## config.mk

```make
export PLATFORM = asap7
export DESIGN_NAME = zliczanie_seq_flat
export DESIGN_NICKNAME = d
export VERILOG_FILES = /design/src/rtl/zliczanie_seq_if.sv /design/src/rtl/zliczanie_seq.sv /design/src/flat_wrapper.sv
export SDC_FILE = /design/constraint.sdc
export NUM_CORES = 1
export LEC_CHECK = 0
export BUFFER_PORTS_ARGS = -buffer_cell BUFx2_ASAP7_75t_R
export CAP_MARGIN = 20
export CELL_PAD_IN_SITES_DETAIL_PLACEMENT = 1
export CELL_PAD_IN_SITES_GLOBAL_PLACEMENT = 1
export CORE_MARGIN = 0.5
export CORE_UTILIZATION = 47
export CORNER = TC
export CTS_CLUSTER_SIZE = 30
export DETAILED_ROUTE_END_ITERATION = 6
export GPL_TIMING_DRIVEN = 0
export PLACE_DENSITY_LB_ADDON = 0.1
export SYNTH_ARGS = -nofsm -noshare
export SYNTH_HDL_FRONTEND = slang
export SYNTH_SLANG_ARGS = --single-unit
```

## constraint.sdc

```tcl
# times in ps, capacitances in fF
create_clock -name i_clk -period 750 [get_ports i_clk]
set_input_delay 112.5 -clock i_clk [delete_from_list [all_inputs] [get_ports i_clk]]
set_output_delay 112.5 -clock i_clk [all_outputs]
set_load 1 [all_outputs]
```

## src/rtl/zliczanie_seq_if.sv

```systemverilog
// Operand/result handshake bundle for zliczanie_seq; carries o_parity only when ZLICZANIE_PARITY_EN is defined.
// master drives the operand and consumes the result, slave is the counting unit.
interface zliczanie_seq_if #(
    parameter int BITS = 8
);
    localparam int RW = $clog2(2*BITS+1);

    logic signed [BITS-1:0] i_argA;
    logic signed [BITS-1:0] i_argB;
    logic [1:0]             i_mode;
    logic                   i_valid;
    logic                   o_ready;
    logic [RW-1:0]          o_result;
    logic                   o_valid;
    logic                   i_ready;
    logic                   o_busy;
`ifdef ZLICZANIE_PARITY_EN
    logic                   o_parity;

    modport master (
        output i_argA, i_argB, i_mode, i_valid, i_ready,
        input  o_ready, o_result, o_valid, o_busy, o_parity
    );
    modport slave (
        input  i_argA, i_argB, i_mode, i_valid, i_ready,
        output o_ready, o_result, o_valid, o_busy, o_parity
    );
`else
    modport master (
        output i_argA, i_argB, i_mode, i_valid, i_ready,
        input  o_ready, o_result, o_valid, o_busy
    );
    modport slave (
        input  i_argA, i_argB, i_mode, i_valid, i_ready,
        output o_ready, o_result, o_valid, o_busy
    );
`endif
endinterface

```

## src/rtl/zliczanie_seq.sv

```systemverilog
// Sequential ones/zeros/CLZ/CTZ counter over {A,B}, CHUNK bits per cycle; result valid LEN/CHUNK cycles after accept,
// held in DONE until i_ready, no accept outside IDLE. ZLICZANIE_PARITY_EN adds o_parity (XOR of all operand bits).
module zliczanie_seq #(
    parameter int BITS  = 8,
    parameter int CHUNK = 4
) (
    input  logic           i_clk,
    input  logic           i_rst,
    zliczanie_seq_if.slave bus
);
    localparam int LEN = 2*BITS;
    localparam int NCH = LEN/CHUNK;
    localparam int RW  = $clog2(2*BITS+1);
    localparam int CW  = (NCH > 1) ? $clog2(NCH) : 1;

    generate
        if (LEN % CHUNK != 0) begin : g_chunk_check
            $error("zliczanie_seq: 2*BITS must be a multiple of CHUNK");
        end
    endgenerate

    typedef enum logic [1:0] {IDLE, COUNT, DONE} state_t;

    state_t           state, state_nxt;
    logic [LEN-1:0]   opnd;
    logic [1:0]       mode;
    logic [RW-1:0]    acc;
    logic [CW-1:0]    cnt;
    logic             hit;
    logic [CHUNK-1:0] chunk_raw;
    logic [CHUNK-1:0] chunk;
    logic [RW-1:0]    pop;
    logic [RW-1:0]    lz;
    logic [RW-1:0]    add;
    logic             seen;
`ifdef ZLICZANIE_PARITY_EN
    logic             par;
    assign bus.o_parity = par;
`endif

    assign bus.o_result = acc;

    // CTZ chunks are bit-reversed so one leading-zero scan serves both CLZ and CTZ.
    always_comb begin
        chunk_raw = (mode == 2'b11) ? opnd[CHUNK-1:0] : opnd[LEN-1 -: CHUNK];
        chunk     = chunk_raw;
        if (mode == 2'b11) begin
            for (int i = 0; i < CHUNK; i++) chunk[i] = chunk_raw[CHUNK-1-i];
        end
        pop  = '0;
        lz   = '0;
        seen = 1'b0;
        for (int i = CHUNK-1; i >= 0; i--) begin
            pop = pop + RW'(chunk[i]);
            if (chunk[i]) seen = 1'b1;
            else if (!seen) lz = lz + RW'(1);
        end
        case (mode)
            2'b00:   add = pop;
            2'b01:   add = RW'(CHUNK) - pop;
            default: add = hit ? '0 : lz;
        endcase
    end

    always_comb begin
        state_nxt   = state;
        bus.o_ready = 1'b0;
        bus.o_valid = 1'b0;
        bus.o_busy  = 1'b1;
        case (state)
            IDLE: begin
                bus.o_ready = 1'b1;
                bus.o_busy  = 1'b0;
                if (bus.i_valid) state_nxt = COUNT;
            end
            COUNT: begin
                if (cnt == CW'(NCH-1)) state_nxt = DONE;
            end
            DONE: begin
                bus.o_valid = 1'b1;
                if (bus.i_ready) state_nxt = IDLE;
            end
            default: state_nxt = IDLE;
        endcase
    end

    always_ff @(posedge i_clk) begin
        if (i_rst) state <= IDLE;
        else       state <= state_nxt;
    end

    always_ff @(posedge i_clk) begin
        if (i_rst) begin
            opnd <= '0;
            mode <= '0;
            acc  <= '0;
            cnt  <= '0;
            hit  <= 1'b0;
`ifdef ZLICZANIE_PARITY_EN
            par  <= 1'b0;
`endif
        end else begin
            case (state)
                IDLE: if (bus.i_valid) begin
                    opnd <= {bus.i_argA, bus.i_argB};
                    mode <= bus.i_mode;
                    acc  <= '0;
                    cnt  <= '0;
                    hit  <= 1'b0;
`ifdef ZLICZANIE_PARITY_EN
                    par  <= 1'b0;
`endif
                end
                COUNT: begin
                    acc  <= acc + add;
                    hit  <= hit | (pop != '0);
                    cnt  <= cnt + CW'(1);
                    opnd <= (mode == 2'b11) ? (opnd >> CHUNK) : (opnd << CHUNK);
`ifdef ZLICZANIE_PARITY_EN
                    par  <= par ^ (^chunk_raw);
`endif
                end
                default: ;
            endcase
        end
    end
endmodule
```

## src/flat_wrapper.sv

```systemverilog
// flat-port wrapper written by rule: the top's interface ports become plain ports
module zliczanie_seq_flat 
#(
    parameter int BITS  = 8,
    parameter int CHUNK = 4
)
  (i_clk, i_rst, bus_i_argA, bus_i_argB, bus_i_mode, bus_i_valid, bus_i_ready, bus_o_ready, bus_o_result, bus_o_valid, bus_o_busy);
  zliczanie_seq_if #(.BITS(BITS)) bus_i ();
  input  logic i_clk;
  input  logic i_rst;
  input wire logic [$bits(bus_i.i_argA)-1:0] bus_i_argA;
  input wire logic [$bits(bus_i.i_argB)-1:0] bus_i_argB;
  input wire logic [$bits(bus_i.i_mode)-1:0] bus_i_mode;
  input wire logic [$bits(bus_i.i_valid)-1:0] bus_i_valid;
  input wire logic [$bits(bus_i.i_ready)-1:0] bus_i_ready;
  output wire logic [$bits(bus_i.o_ready)-1:0] bus_o_ready;
  output wire logic [$bits(bus_i.o_result)-1:0] bus_o_result;
  output wire logic [$bits(bus_i.o_valid)-1:0] bus_o_valid;
  output wire logic [$bits(bus_i.o_busy)-1:0] bus_o_busy;
  assign bus_i.i_argA = bus_i_argA;
  assign bus_i.i_argB = bus_i_argB;
  assign bus_i.i_mode = bus_i_mode;
  assign bus_i.i_valid = bus_i_valid;
  assign bus_i.i_ready = bus_i_ready;
  assign bus_o_ready = bus_i.o_ready;
  assign bus_o_result = bus_i.o_result;
  assign bus_o_valid = bus_i.o_valid;
  assign bus_o_busy = bus_i.o_busy;
  zliczanie_seq #(.BITS(BITS), .CHUNK(CHUNK)) u_core (.i_clk(i_clk), .i_rst(i_rst), .bus(bus_i));
endmodule
```

# Yosys cells after proc, flatten, opt, wreduce, memory -nomap -nowiden
# Index checks and enable logic that the tools add are counted.
# totals
ff_bits	28
inputBits	22
out_inout_bits	8
word_cells	61
# classes
n_addsub	9
eq_ne	8
muxes	30
bitwise	1
reduce_logical	7
# op_table
operator	count
two-way mux 5 bit	8
two-way mux 16 bit	2
case mux 16 bit (2 select lines)	1
case mux 5 bit (2 select lines)	2
adder 5 x 1 -> 5 bit	2
adder 5 x 1 -> 5 bit (second input constant)	2
two-way mux 1 bit	8
two-way mux 2 bit	4
two-way mux 4 bit	2
equality test 2 bit (second input constant)	3
case mux 2 bit (3 select lines)	1
adder 5 bit	1
nonzero test 5 bit	1
subtractor 3 x 5 -> 5 bit (first input constant)	1
equality test 2 x 1 -> 1 bit (second input constant)	2
logical NOT 2 bit	2
!= test 2 bit (second input constant)	2
case mux 2 bit (2 select lines)	1
AND reduction 2 bit	2
AND reduction 3 bit	1
adder 1 x 1 -> 2 bit	1
adder 1 x 1 -> 2 bit (second input constant)	1
adder 2 x 1 -> 2 bit (second input constant)	1
!= test 2 x 1 -> 1 bit (second input constant)	1
3 further kinds	3

# Logic depth before layout (Yosys ltp)
# Gate-level depths: netlist of the first run.
# logic_depth
depth_word	17
ltp_mapped	15
mapped_depth_nobuf	13

# Least setup slack after synthesis of the first run
# No wires, ideal clock.
# synth_path
path_type	flip-flop to flip-flop
start	register u_core.mode[1]
end	register u_core.acc[2] (netlist: u_core.bus.o_result[2])
setup_ps	17.1
arrival_time_ps	507.6
required_ps	732.9
slack_ps	225.3
path_stages_with_launch	15
synth_period_minus_slack_ps	524.7
path_cell_list	DFFHQNx1 > BUFx4f > OA21x2 > AO21x1 > BUFx2 > FAx1 > INVx1 > XNOR2x1 > AO21x1 > AO32x1 > AO32x1 > FAx1 > FAx1 > AO32x1 > AND2x2
# synth_between
elab_chain_cells	17
# synth_rtl
element	line_no	text
from (decl)	zliczanie_seq.sv:26	logic [1:0] mode;
from (signal assigned)	zliczanie_seq.sv:106	mode <= bus.i_mode;
equality test 2 bit	zliczanie_seq.sv:45, zliczanie_seq.sv:47	
two-way mux 4 bit	zliczanie_seq.sv:45	chunk_raw = (mode == 2'b11) ? opnd[CHUNK-1:0] : opnd[LEN-1 -: CHUNK];
two-way mux 4 bit	zliczanie_seq.sv:47	if (mode == 2'b11) begin
two-way mux 1 bit	zliczanie_seq.sv:55	if (chunk[i]) seen = 1'b1;
adder 1 x 1 -> 2 bit	zliczanie_seq.sv:56	else if (!seen) lz = lz + RW'(1);
two-way mux 5 bit	zliczanie_seq.sv:56	
two-way mux 5 bit	zliczanie_seq.sv:55	
adder 5 x 1 -> 5 bit	zliczanie_seq.sv:56	
two-way mux 5 bit	zliczanie_seq.sv:56	
two-way mux 5 bit	zliczanie_seq.sv:55	
adder 5 x 1 -> 5 bit	zliczanie_seq.sv:56	
two-way mux 5 bit	zliczanie_seq.sv:56	
two-way mux 5 bit	zliczanie_seq.sv:55	
two-way mux 5 bit	zliczanie_seq.sv:61	default: add = hit ? '0 : lz;
case mux 5 bit (2 select lines) (*)	zliczanie_seq.sv:58	case (mode)
adder 5 bit (*)	zliczanie_seq.sv:115	acc <= acc + add;
case mux 5 bit (2 select lines) (*)	zliczanie_seq.sv:103	case (state)
to (signal assigned)	zliczanie_seq.sv:115	
to (decl)	zliczanie_seq.sv:27	logic [RW-1:0] acc;
# Every way passes the cells marked *; elsewhere a longest branch is shown, timed or not.
# A chain may end at the register's enable or synchronous reset.

# Worst setup path after layout of the first run
# Same ends and word-level chain as after synthesis.

==> reports/summary.json, run 1 <==
{
  "status": "finished, final reports clean",
  "layout_setup_ws_ps": 185,
  "synth_area_leaders": "DFFHQNx1, OA211x2, AOI211x1",
  "worst_path_dominant_cell_family": "adder cells",
  "drtAntennaViolNets": 0,
  "final_hold_viol_count": 0,
  "numCtsBuffers": 3,
  "cp_slowest_stage_delay_ps": 78,
  "area_growth_pct": 15.0,
  "yosysMostFrequentCell": "DFFHQNx1",
  "worst_r2r_endpoint": "u_core.bus.o_result[2]",
  "share_seq_of_total_power": 0.498,
  "setup_total_negative_slack_ps": 0,
  "combinationalPowerShare": 0.339,
  "yosys-top-cells-count": "DFFHQNx1, INVx1, NAND2x1, OA211x2",
  "placedCellCount": 272,
  "final.period_utilization": 0.754,
  "switching_fraction": 0.334,
  "port-buffer-count": 28,
  "clk-insertion-delay-late_ps": 52,
  "netlist_instances": 192,
  "number_of_distinct_library_cell_variants_in_the_gate_level_netlist_after_synthesis": 35,
  "critical-path-slowest-cell": "DFFHQNx1",
  "core_area_um2": 50.8,
  "die_span_in_y_um": 8.32,
  "synth-async-reset-ratio": 0,
  "preCtsSetupSlack_ps": 188,
  "timing.hold.worst.class": "flop to flop",
  "critical_path_cell_sequence": "BUFx4f, OA21x2, AO21x1, BUFx2, FAx1, INVx1, XNOR2x1, AO21x1, AO32x1, AO32x1, FAx1, FAx1, AO32x1, AND2x2",
  "ff2ff_setup_slack_ps": 185,
  "power_leakage_nw": 22.9,
  "critPathMaxFanout": 10,
  "timing.critical_path.from_type": "flop",
  "ctsRootBufferMaster": "BUFx2",
  "grt_pass1_wl_um": 938,
  "yosys_register_bits": 28,
  "fp_rows": 26,
  "antennaDiodeCount": 0,
  "start_util": 0.496,
  "total_track_usage": 0.109,
  "power_report.internal_total_w": 0.0000698,
  "aggregate_global_routing_overflow": 0,
  "largest_area_contributor_in_the_synthesized_netlist": "DFFHQNx1",
  "final_cell_count_no_fill": 275,
  "maxSlewHeadroom": 0.709,
  "post-synth-top-area-fraction": 0.324,
  "wire_per_inst_um": 2.07,
  "share_of_final_layout_standard_cells_stronger_than_drive_strength_1": 0.444,
  "drcViolationCount": 0,
  "fmax_mhz": 1770,
  "cts_hold_repair.buffers": 0,
  "critical_path_cell_count": 14,
  "period_needed_ps": 565,
  "place_hpwl_um": 432,
  "rsz0062_at_grt": "false",
  "grt_start_max_net_pins": 15,
  "timing_worst_slew_pin_value_ps": 93.1,
  "worst_ep_required_time_ps": 796,
  "vias_in_the_first_global_route": 2011,
  "max-cap-violations": 0,
  "finalWeightedCongestion": 0.525,
  "synth_area_per_cell_um2": 0.131,
  "timing.critical_path.arrival_ps": 611,
  "worst_setup_path_endpoint": "u_core.bus.o_result[2]",
  "power.ir.vdd_worst_uv": 771,
  "worst_r2r_path_depth": 14,
  "cp.buffers_inverters": 3,
  "p_clk_frac": 0.163,
  "start_point_of_the_critical_path": "u_core.mode[1]",
  "final-setup-viol-count": 0,
  "cts_htree_levels": 1,
  "design.die.area_um2": 69.2,
  "timing_max_transition_violations_final": 0,
  "final_net_count": 250,
  "worst_clock_skew_ps": 4.55,
  "dr_total_vias": 1985,
  "worst_setup_path_end_kind": "flop",
  "ys_seq_area_frac": 0.324,
  "cts-root-to-sink-buffers": 2,
  "main_synth_ff_type": "DFFHQNx1",
  "post_cts_resized": 0,
  "cts.reportedPaths.clkPinSlew_ps": 46,
  "yosys_warnings": 1,
  "postRouteWirelength_um": 569,
  "cts.repair_timing.setup_buffer_count": 0,
  "syn_nets": 217,
  "powerDensity_nw_per_um2": 3620,
  "clock-sinks": 28,
  "die_width_um": 8.32,
  "synthesis.area_um2": 25.2,
  "crit_type": "flop to flop",
  "crit-reg2reg-launch": "u_core.mode[1]",
  "detail_route.vias_per_cell": 7.22,
  "cts_tree": "built",
  "drtPass1Iterations": 4,
  "p_switching_w": 0.0000350,
  "ios": 30,
  "first_iter_violations": 13
}
## cell families (layout without fill, tap and decap cells)
| kind of cell | count (synthesis) | count (layout) | share of synthesized area |
|---|---|---|---|
| buffers and inverters | 36 | 67 | 0.0898 |
| adder cells (fa/ha/maj) | 5 | 5 | 0.0347 |
| flip-flops | 28 | 28 | 0.324 |
| AND/OR/NAND/NOR | 47 | 47 | 0.170 |
| AO/OA/AOI/OAI | 75 | 75 | 0.374 |
| XOR/XNOR | 1 | 1 | 0.00695 |
## flip-flops by register name (all words and copies together), names as in the netlist
name and flops:
u_core.cnt 2, u_core.bus.o_result 5, u_core.opnd 16, u_core.state 2
u_core.hit 1, u_core.mode 2
## layer usage
metal	routed length, µm	share of wire	vias up	track usage
M1	-	-	749	-
M2	230	0.40	1094	0.253
M3	280	0.49	117	0.221
M4	38	0.067	25	0.0177
M5	19	0.033	0	0.0339
M6	0	0	0	0
M7	0	0	-	0
## power by group through the flow
stage	clock [W]	sequential, W	combinational [W]
finish	0.0000171	0.0000522	0.0000355
global route	0.0000184	0.0000524	0.0000372
CTS	0.0000174	0.0000521	0.0000355
detailed placement	0	0.0000541	0.0000354
global placement	0	0.0000540	0.0000345
floorplan	0	0.0000535	0.0000292
## final cells by class
type                    count  area (µm²)
fillers                   381        21.8
multi-input cells         128        14.8
flip-flops and latches     28        8.16
repair buffers             28        2.04
well taps                  52        1.52
plain buffers              14        1.22
inverters                  22        1.04
clock buffers               3       0.219
## metrics by stage
stage | utilization | instance area (µm²) | total power, W | hold slack (ps)
5_1_grt | 0.570 | 29.0 | 0.000108 | 61.8
6_report | 0.570 | 29.0 | 0.000105 | 58.5
3_5_place_dp | 0.566 | 28.7 | 0.0000895 | 59.9
2_1_floorplan | - | 25.2 | 0.0000827 | 55.2
4_1_cts | 0.570 | 29.0 | 0.000105 | 59.1
3_3_place_gp | 0.566 | 28.7 | 0.0000885 | 57.1
## worst reg2reg max path, stage delays in order (launching register included)
cell and delay [ps]:
DFFHQNx1 78, BUFx4f 35, OA21x2 26, AO21x1 21
BUFx2 25, FAx1 71, INVx1 30, XNOR2x1 29
AO21x1 22, AO32x1 29, AO32x1 37, FAx1 47
FAx1 60, AO32x1 28, AND2x2 20
## cell usage in the layout, fill, tap and decap left out, types with 2 or more instances in the layout
| master | Yosys | final |
|---|---|---|
| NOR2x1 | 4 | 4 |
| OAI22x1 | 5 | 5 |
| AOI211x1 | 9 | 9 |
| OA211x2 | 17 | 17 |
| INVx1 | 20 | 20 |
| OA21x2 | 10 | 10 |
| AO32x1 | 6 | 6 |
| FAx1 | 3 | 3 |
| OA222x2 | 5 | 5 |
| OAI21x1 | 2 | 2 |
| NAND2x1 | 17 | 17 |
| AND2x2 | 12 | 12 |
| BUFx6f | 2 | 2 |
| MAJx2 | 2 | 2 |
| OR3x1 | 6 | 6 |
| AOI21x1 | 5 | 5 |
| AND3x1 | 2 | 2 |
| DFFHQNx1 | 28 | 28 |
| AO21x1 | 12 | 12 |
| BUFx2 | 10 | 41 |
## worst min path at each step
stage	start	end	slack [ps]	cells past startpoint
global placement	u_core.bus.o_result[4]	u_core.bus.o_result[4]	57	1
floorplan	u_core.bus.o_result[4]	u_core.bus.o_result[4]	55	1
finish	u_core.bus.o_result[4]	u_core.bus.o_result[4]	58	1
CTS	u_core.bus.o_result[4]	u_core.bus.o_result[4]	59	1
detailed placement	u_core.bus.o_result[4]	u_core.bus.o_result[4]	60	1
global route	u_core.bus.o_result[4]	u_core.bus.o_result[4]	62	1
Note: power is estimated with default switching activity, not from simulation.
==> run 2, diff against run 1 <==
--- a/config.mk
+++ b/config.mk
@@ -5,12 +5,13 @@
 export SDC_FILE = /design/constraint.sdc
 export NUM_CORES = 1
 export LEC_CHECK = 0
+export ABC_AREA = 1
 export BUFFER_PORTS_ARGS = -buffer_cell BUFx2_ASAP7_75t_R
 export CAP_MARGIN = 20
 export CELL_PAD_IN_SITES_DETAIL_PLACEMENT = 1
 export CELL_PAD_IN_SITES_GLOBAL_PLACEMENT = 1
 export CORE_MARGIN = 0.5
-export CORE_UTILIZATION = 47
+export CORE_UTILIZATION = 45
 export CORNER = TC
 export CTS_CLUSTER_SIZE = 30
 export DETAILED_ROUTE_END_ITERATION = 6
==> constraint.sdc (replaced) <==
# times in ps, capacitances in fF
create_clock -name i_clk -period 537 [get_ports i_clk]
set_input_delay 80.55 -clock i_clk [delete_from_list [all_inputs] [get_ports i_clk]]
set_output_delay 80.55 -clock i_clk [all_outputs]
set_load 1 [all_outputs]
==> reports/summary.json, run 2 <==
{
  "status": "finished, final reports clean",
  "max-cap-violations": 0,
  "drtPass1Iterations": 3,
  "grt_busiest_layer": "M2",
  "synth_xor_xnor_area_share": 0.0129,
  "globalRoutem2Util": 0.225,
  "timing_worst_slew_pin_value_ps": 92.0,
  "worst_clock_skew_ps": 6.15,
  "antennaDiodeCount": 0,
  "timing_max_transition_violations_final": 0,
  "die_span_in_y_um": 8.61,
  "grt_start_max_net_pins": 17,
  "worst_setup_path_end_kind": "flop",
  "finalWeightedCongestion": 0.522,
  "start_util": 0.456,
  "ctsRootBufferMaster": "BUFx2",
  "drcViolationCount": 0,
  "m3_capacity_usage_during_global_routing": 0.189,
  "yosys_register_bits": 28,
  "main_synth_ff_type": "DFFHQNx1",
  "final_net_count": 284,
  "holdWs_ps": 39.8,
  "largest_register_ffs": 16,
  "clock-sinks": 28,
  "synth-async-reset-ratio": 0,
  "critPathMaxFanout": 5,
  "cts.reportedPaths.clkPinSlew_ps": 50,
  "routed-wl-m4_um": 40,
  "place_hpwl_um": 419,
  "design.die.area_um2": 74.1,
  "worst_r2r_path_depth": 15,
  "ios": 30,
  "largest_family_of_logic_cells_by_synthesized_area": "compound AO/OA/AOI/OAI gates",
  "m3_wirelength_um": 283,
  "final_hold_viol_count": 0,
  "post-synth-top-area-fraction": 0.313,
  "mostFrequentLayoutCells": "BUFx2, INVx1, DFFHQNx1",
  "grt.m4_usage": 0.0143,
  "wire_per_inst_um": 1.80,
  "number_of_distinct_library_cell_variants_in_the_gate_level_netlist_after_synthesis": 28,
  "yosys_warnings": 1,
  "final_cell_count_no_fill": 314,
  "power.ir.vdd_worst_uv": 1250,
  "crit_type": "flop to flop",
  "max_flop_register": "u_core.opnd",
  "grt_pass1_wl_um": 882,
  "cts_htree_levels": 1,
  "fmax_mhz": 1930,
  "placedCellCount": 298,
  "synth_area_per_cell_um2": 0.122,
  "period_needed_ps": 518,
  "utilization": 0.545,
  "postRouteWirelength_um": 564,
  "core_area_um2": 57.2,
  "yosysMostFrequentCell": "INVx1",
  "cts-root-to-sink-buffers": 2,
  "dr_total_vias": 2000,
  "netlist_instances": 214,
  "aggregate_global_routing_overflow": 0,
  "yosys-top-cells-count": "INVx1, DFFHQNx1, OA21x2, NAND2x1, AO21x1",
  "vias_in_the_first_global_route": 1901,
  "fp_rows": 28,
  "cts_tree": "built",
  "clk-insertion-delay-late_ps": 55,
  "synthesis.area_um2": 26.1,
  "syn_nets": 239,
  "largest_area_contributor_in_the_synthesized_netlist": "DFFHQNx1",
  "fill_cells": 450,
  "design_power_total_w": 0.000156,
  "powerDensity_nw_per_um2": 5000,
  "timing.critical_path.from_type": "flop",
  "first_iter_violations": 22,
  "timing.critical_path.arrival_ps": 566,
  "timing.hold.worst.class": "primary input to flop",
  "ff2ff_setup_slack_ps": 19,
  "port-buffer-count": 28,
  "synthAdderAreaFrac": 0.0235,
  "min_delay_path_depth": 2,
  "die_width_um": 8.61,
  "post_synth_and_or_nand_nor_area_fraction": 0.186,
  "final-setup-viol-count": 0,
  "compound_gate_fraction_of_synth_area": 0.368,
  "detail_route.wirelength.m2_um": 228,
  "worst_ep_required_time_ps": 585,
  "share_of_final_layout_standard_cells_stronger_than_drive_strength_1": 0.395,
  "power_leakage_nw": 25.9,
  "total_track_usage": 0.0939,
  "detail_route.vias_per_cell": 6.37,
  "maxSlewHeadroom": 0.712,
  "final.period_utilization": 0.964,
  "setup_total_negative_slack_ps": 0,
  "ys_seq_area_frac": 0.313,
  "drtAntennaViolNets": 0,
  "synth_area_leaders": "DFFHQNx1, OA21x2, NAND2x1",
  "cts_hold_repair.buffers": 0,
  "seqCellArea_um2": 8.16,
  "area_growth_pct": 19.5,
  "numCtsBuffers": 3,
  "most_common_cell_after_layout_fill_and_taps_aside": "BUFx2",
  "multi_input_comb_area_um2": 15.4
}
## run 2: final cells by class
class	instances	area share
multi-input combinational	141	0.494
buffer	12	0.0318
clock buffer	3	0.00702
inverter	33	0.0487
sequential	28	0.262
timing repair buffer	40	0.101
tap	56	0.0524
clock inverter	1	0.00234
## run 2: layer usage
layer	vias to the layer above	part of all wire
M7	-	0
M6	0	0
M5	0	0.021
M4	17	0.071
M3	99	0.50
M2	1081	0.40
M1	803	-
## run 2: through the flow
step	instance area [µm²]	setup slack, ps
2_1_floorplan	26.1	36.8
4_1_cts	30.1	1.81
6_report	31.1	19.4
5_1_grt	31.1	-4.74
3_5_place_dp	29.7	-0.108
3_3_place_gp	29.7	1.90
## run 2: worst paths after layout
| check | endpoint | from |
|---|---|---|
| worst max-delay path | u_core.bus.o_result[2] | u_core.mode[1] |
| worst min-delay path | u_core.mode[0] | bus_i_mode[0] |
| worst max register to register | u_core.bus.o_result[2] | u_core.mode[1] |
| worst min register to register | u_core.bus.o_result[1] | u_core.bus.o_result[1] |
## run 2: kinds of logic after synthesis
logic type / Yosys count
compound gates: 86
xor+xnor: 2
fa+ha+maj: 3
buf+inv: 45
flops: 28
simple gates: 50
## run 2: what timing repair did
| action | in CTS | in global routing |
|---|---|---|
| setup endpoints to repair | 1 | 3 |
| gates resized for setup | 0 | 1 |
| cloned | 0 | 0 |
| pin swaps | 1 | 4 |
| setup buffers | 1 | 11 |
## run 2: critical path: stages, from the launching register on
cell      delay [ps]
DFFHQNx1          69
BUFx3             27
NOR2x2            19
INVx4             13
OAI21x1           22
INVx2             18
FAx1              55
BUFx3             29
XOR2x2            28
AND2x2            22
XOR2x1            23
AO21x1            26
FAx1              48
FAx1              63
AO32x1            28
AND2x2            20
## run 2: report_power, final
group          internal, W  switching (W)   total, W  leakage, nW
Combinational    0.0000271      0.0000287  0.0000559         19.3
Sequential       0.0000676     0.00000549  0.0000731         6.30
Clock           0.00000668      0.0000201  0.0000268        0.281
==> run 3, diff against run 2 <==
--- a/config.mk
+++ b/config.mk
@@ -8,7 +8,7 @@
 export ABC_AREA = 1
 export BUFFER_PORTS_ARGS = -buffer_cell BUFx2_ASAP7_75t_R
 export CAP_MARGIN = 20
-export CELL_PAD_IN_SITES_DETAIL_PLACEMENT = 1
+export CELL_PAD_IN_SITES_DETAIL_PLACEMENT = 0
 export CELL_PAD_IN_SITES_GLOBAL_PLACEMENT = 1
 export CORE_MARGIN = 0.5
 export CORE_UTILIZATION = 45
==> reports/summary.json, run 3 (synthesis gave the netlist of run 2 again) <==
{
  "share_seq_of_total_power": 0.477,
  "finish.instance_area_um2": 30.4,
  "ios": 30,
  "timing_worst_slew_pin_value_ps": 92.1,
  "final_net_count": 276,
  "worst_setup_path_end_kind": "flop",
  "switching_fraction": 0.349,
  "critPathMaxFanout": 10,
  "power_leakage_nw": 24.7,
  "antennaDiodeCount": 0,
  "dr_total_vias": 1956,
  "clock-sinks": 28,
  "final_cell_count_no_fill": 306,
  "max-cap-violations": 0,
  "grt_start_max_net_pins": 17,
  "die_width_um": 8.61,
  "final_hold_viol_count": 0,
  "clk-insertion-delay-late_ps": 55,
  "timing.critical_path.from_type": "flop",
  "area_growth_pct": 16.8,
  "place_hpwl_um": 398,
  "largest_register_ffs": 16,
  "cts-root-to-sink-buffers": 2,
  "final-setup-viol-count": 0,
  "design.die.area_um2": 74.1,
  "drtPass1Iterations": 2,
  "numCtsBuffers": 3,
  "cts_htree_levels": 1,
  "first_iter_violations": 37,
  "combinationalPowerShare": 0.350,
  "max_flop_register": "u_core.opnd",
  "power_report.internal_total_w": 0.0000999,
  "p_switching_w": 0.0000535,
  "cts_tree": "built",
  "fill_cells": 360,
  "total_track_usage": 0.0913,
  "timing_max_transition_violations_final": 0,
  "worst_ep_required_time_ps": 585,
  "drtAntennaViolNets": 0,
  "mostFrequentLayoutCells": "BUFx2, INVx1, DFFHQNx1",
  "powerDensity_nw_per_um2": 5040,
  "design_power_total_w": 0.000153,
  "timing.critical_path.arrival_ps": 563,
  "fp_rows": 28,
  "ctsRootBufferMaster": "BUFx2",
  "status": "finished, final reports clean",
  "placedCellCount": 298,
  "detail_route.vias_per_cell": 6.39,
  "die_span_in_y_um": 8.61,
  "maxSlewHeadroom": 0.712,
  "most_common_cell_after_layout_fill_and_taps_aside": "BUFx2",
  "port-buffer-count": 28,
  "period_needed_ps": 515,
  "worst_clock_skew_ps": 6.18,
  "grt_pass1_wl_um": 859,
  "utilization": 0.533,
  "final.period_utilization": 0.960,
  "core_area_um2": 57.2,
  "setup_total_negative_slack_ps": 0,
  "p_clk_frac": 0.173,
  "power.ir.vdd_worst_uv": 1200,
  "start_util": 0.456,
  "finalWeightedCongestion": 0.522,
  "aggregate_global_routing_overflow": 0,
  "crit_type": "flop to flop",
  "postRouteWirelength_um": 528,
  "share_of_final_layout_standard_cells_stronger_than_drive_strength_1": 0.376,
  "wire_per_inst_um": 1.73,
  "cts.reportedPaths.clkPinSlew_ps": 52,
  "vias_in_the_first_global_route": 1857,
  "dpl-instance-area_um2": 29.7,
  "fmax_mhz": 1940,
  "drcViolationCount": 0,
  "timing.hold.worst.class": "primary input to flop"
}
==> run 3: timing repair <==
action / CTS / global route
gates resized for setup: 0 / 3
setup buffers: 1 / 3
pin swaps: 1 / 3
setup endpoints to repair: 1 / 3
hold buffers: 0 / 0
==> run 3: layer usage <==
metal | track usage | up-vias | wire (µm)
M1 | - | 787 | -
M2 | 0.217 | 1064 | 232
M3 | 0.185 | 86 | 256
M4 | 0.0170 | 19 | 27
M5 | 0.0219 | 0 | 11
M6 | 0 | 0 | 0
M7 | 0 | - | 0
==> run 3: final cells by class <==
type                       instances  area [µm²]  share of cell area
buffer                            12        1.05              0.0345
sequential                        28        8.16               0.268
timing repair buffer              32        2.39              0.0785
tap                               56        1.63              0.0536
clock buffer                       3       0.219             0.00718
multi-input combinational        141        15.4               0.506
clock inverter                     1      0.0729             0.00239
inverter                          33        1.52              0.0498
==> run 3: worst max-delay path: stages (launching register included) <==
cell,delay (ps)
DFFHQNx1,76
BUFx6f,32
OAI21x1,16
OAI21x1,21
INVx2,17
FAx1,54
BUFx3,29
XOR2x2,28
AND2x2,22
XOR2x1,23
AO21x1,26
FAx1,49
FAx1,64
AO32x1,28
AND2x2,20
==> run 3: final timing paths <==
check | from | endpoint | slack, ps | depth (start not counted)
setup / recovery | u_core.mode[1] | u_core.bus.o_result[2] | 22 | 14
hold / removal | i_rst | u_core.state[1] | 40 | 2
setup reg to reg | u_core.mode[1] | u_core.bus.o_result[2] | 22 | 14
hold reg to reg | u_core.bus.o_result[1] | u_core.bus.o_result[1] | 67 | 2
==> run 3: metrics by stage <==
| stage | hold WS (ps) | setup WS (ps) |
|---|---|---|
| final | 40.5 | 21.6 |
| after global routing | 36.2 | -0.898 |
| after CTS | 39.6 | 1.67 |
| after detailed placement | 68.5 | -0.895 |
| after global placement | 68.4 | 1.90 |
| after floorplan | 66.8 | 36.8 |
==> run 3: power by group through the flow <==
stage | logic, W | clock network, W | registers (W)
after floorplan | 0.0000439 | 0 | 0.0000753
after global placement | 0.0000518 | 0 | 0.0000760
after detailed placement | 0.0000518 | 0 | 0.0000760
after CTS | 0.0000531 | 0.0000272 | 0.0000732
after global routing | 0.0000564 | 0.0000289 | 0.0000737
final | 0.0000537 | 0.0000265 | 0.0000732
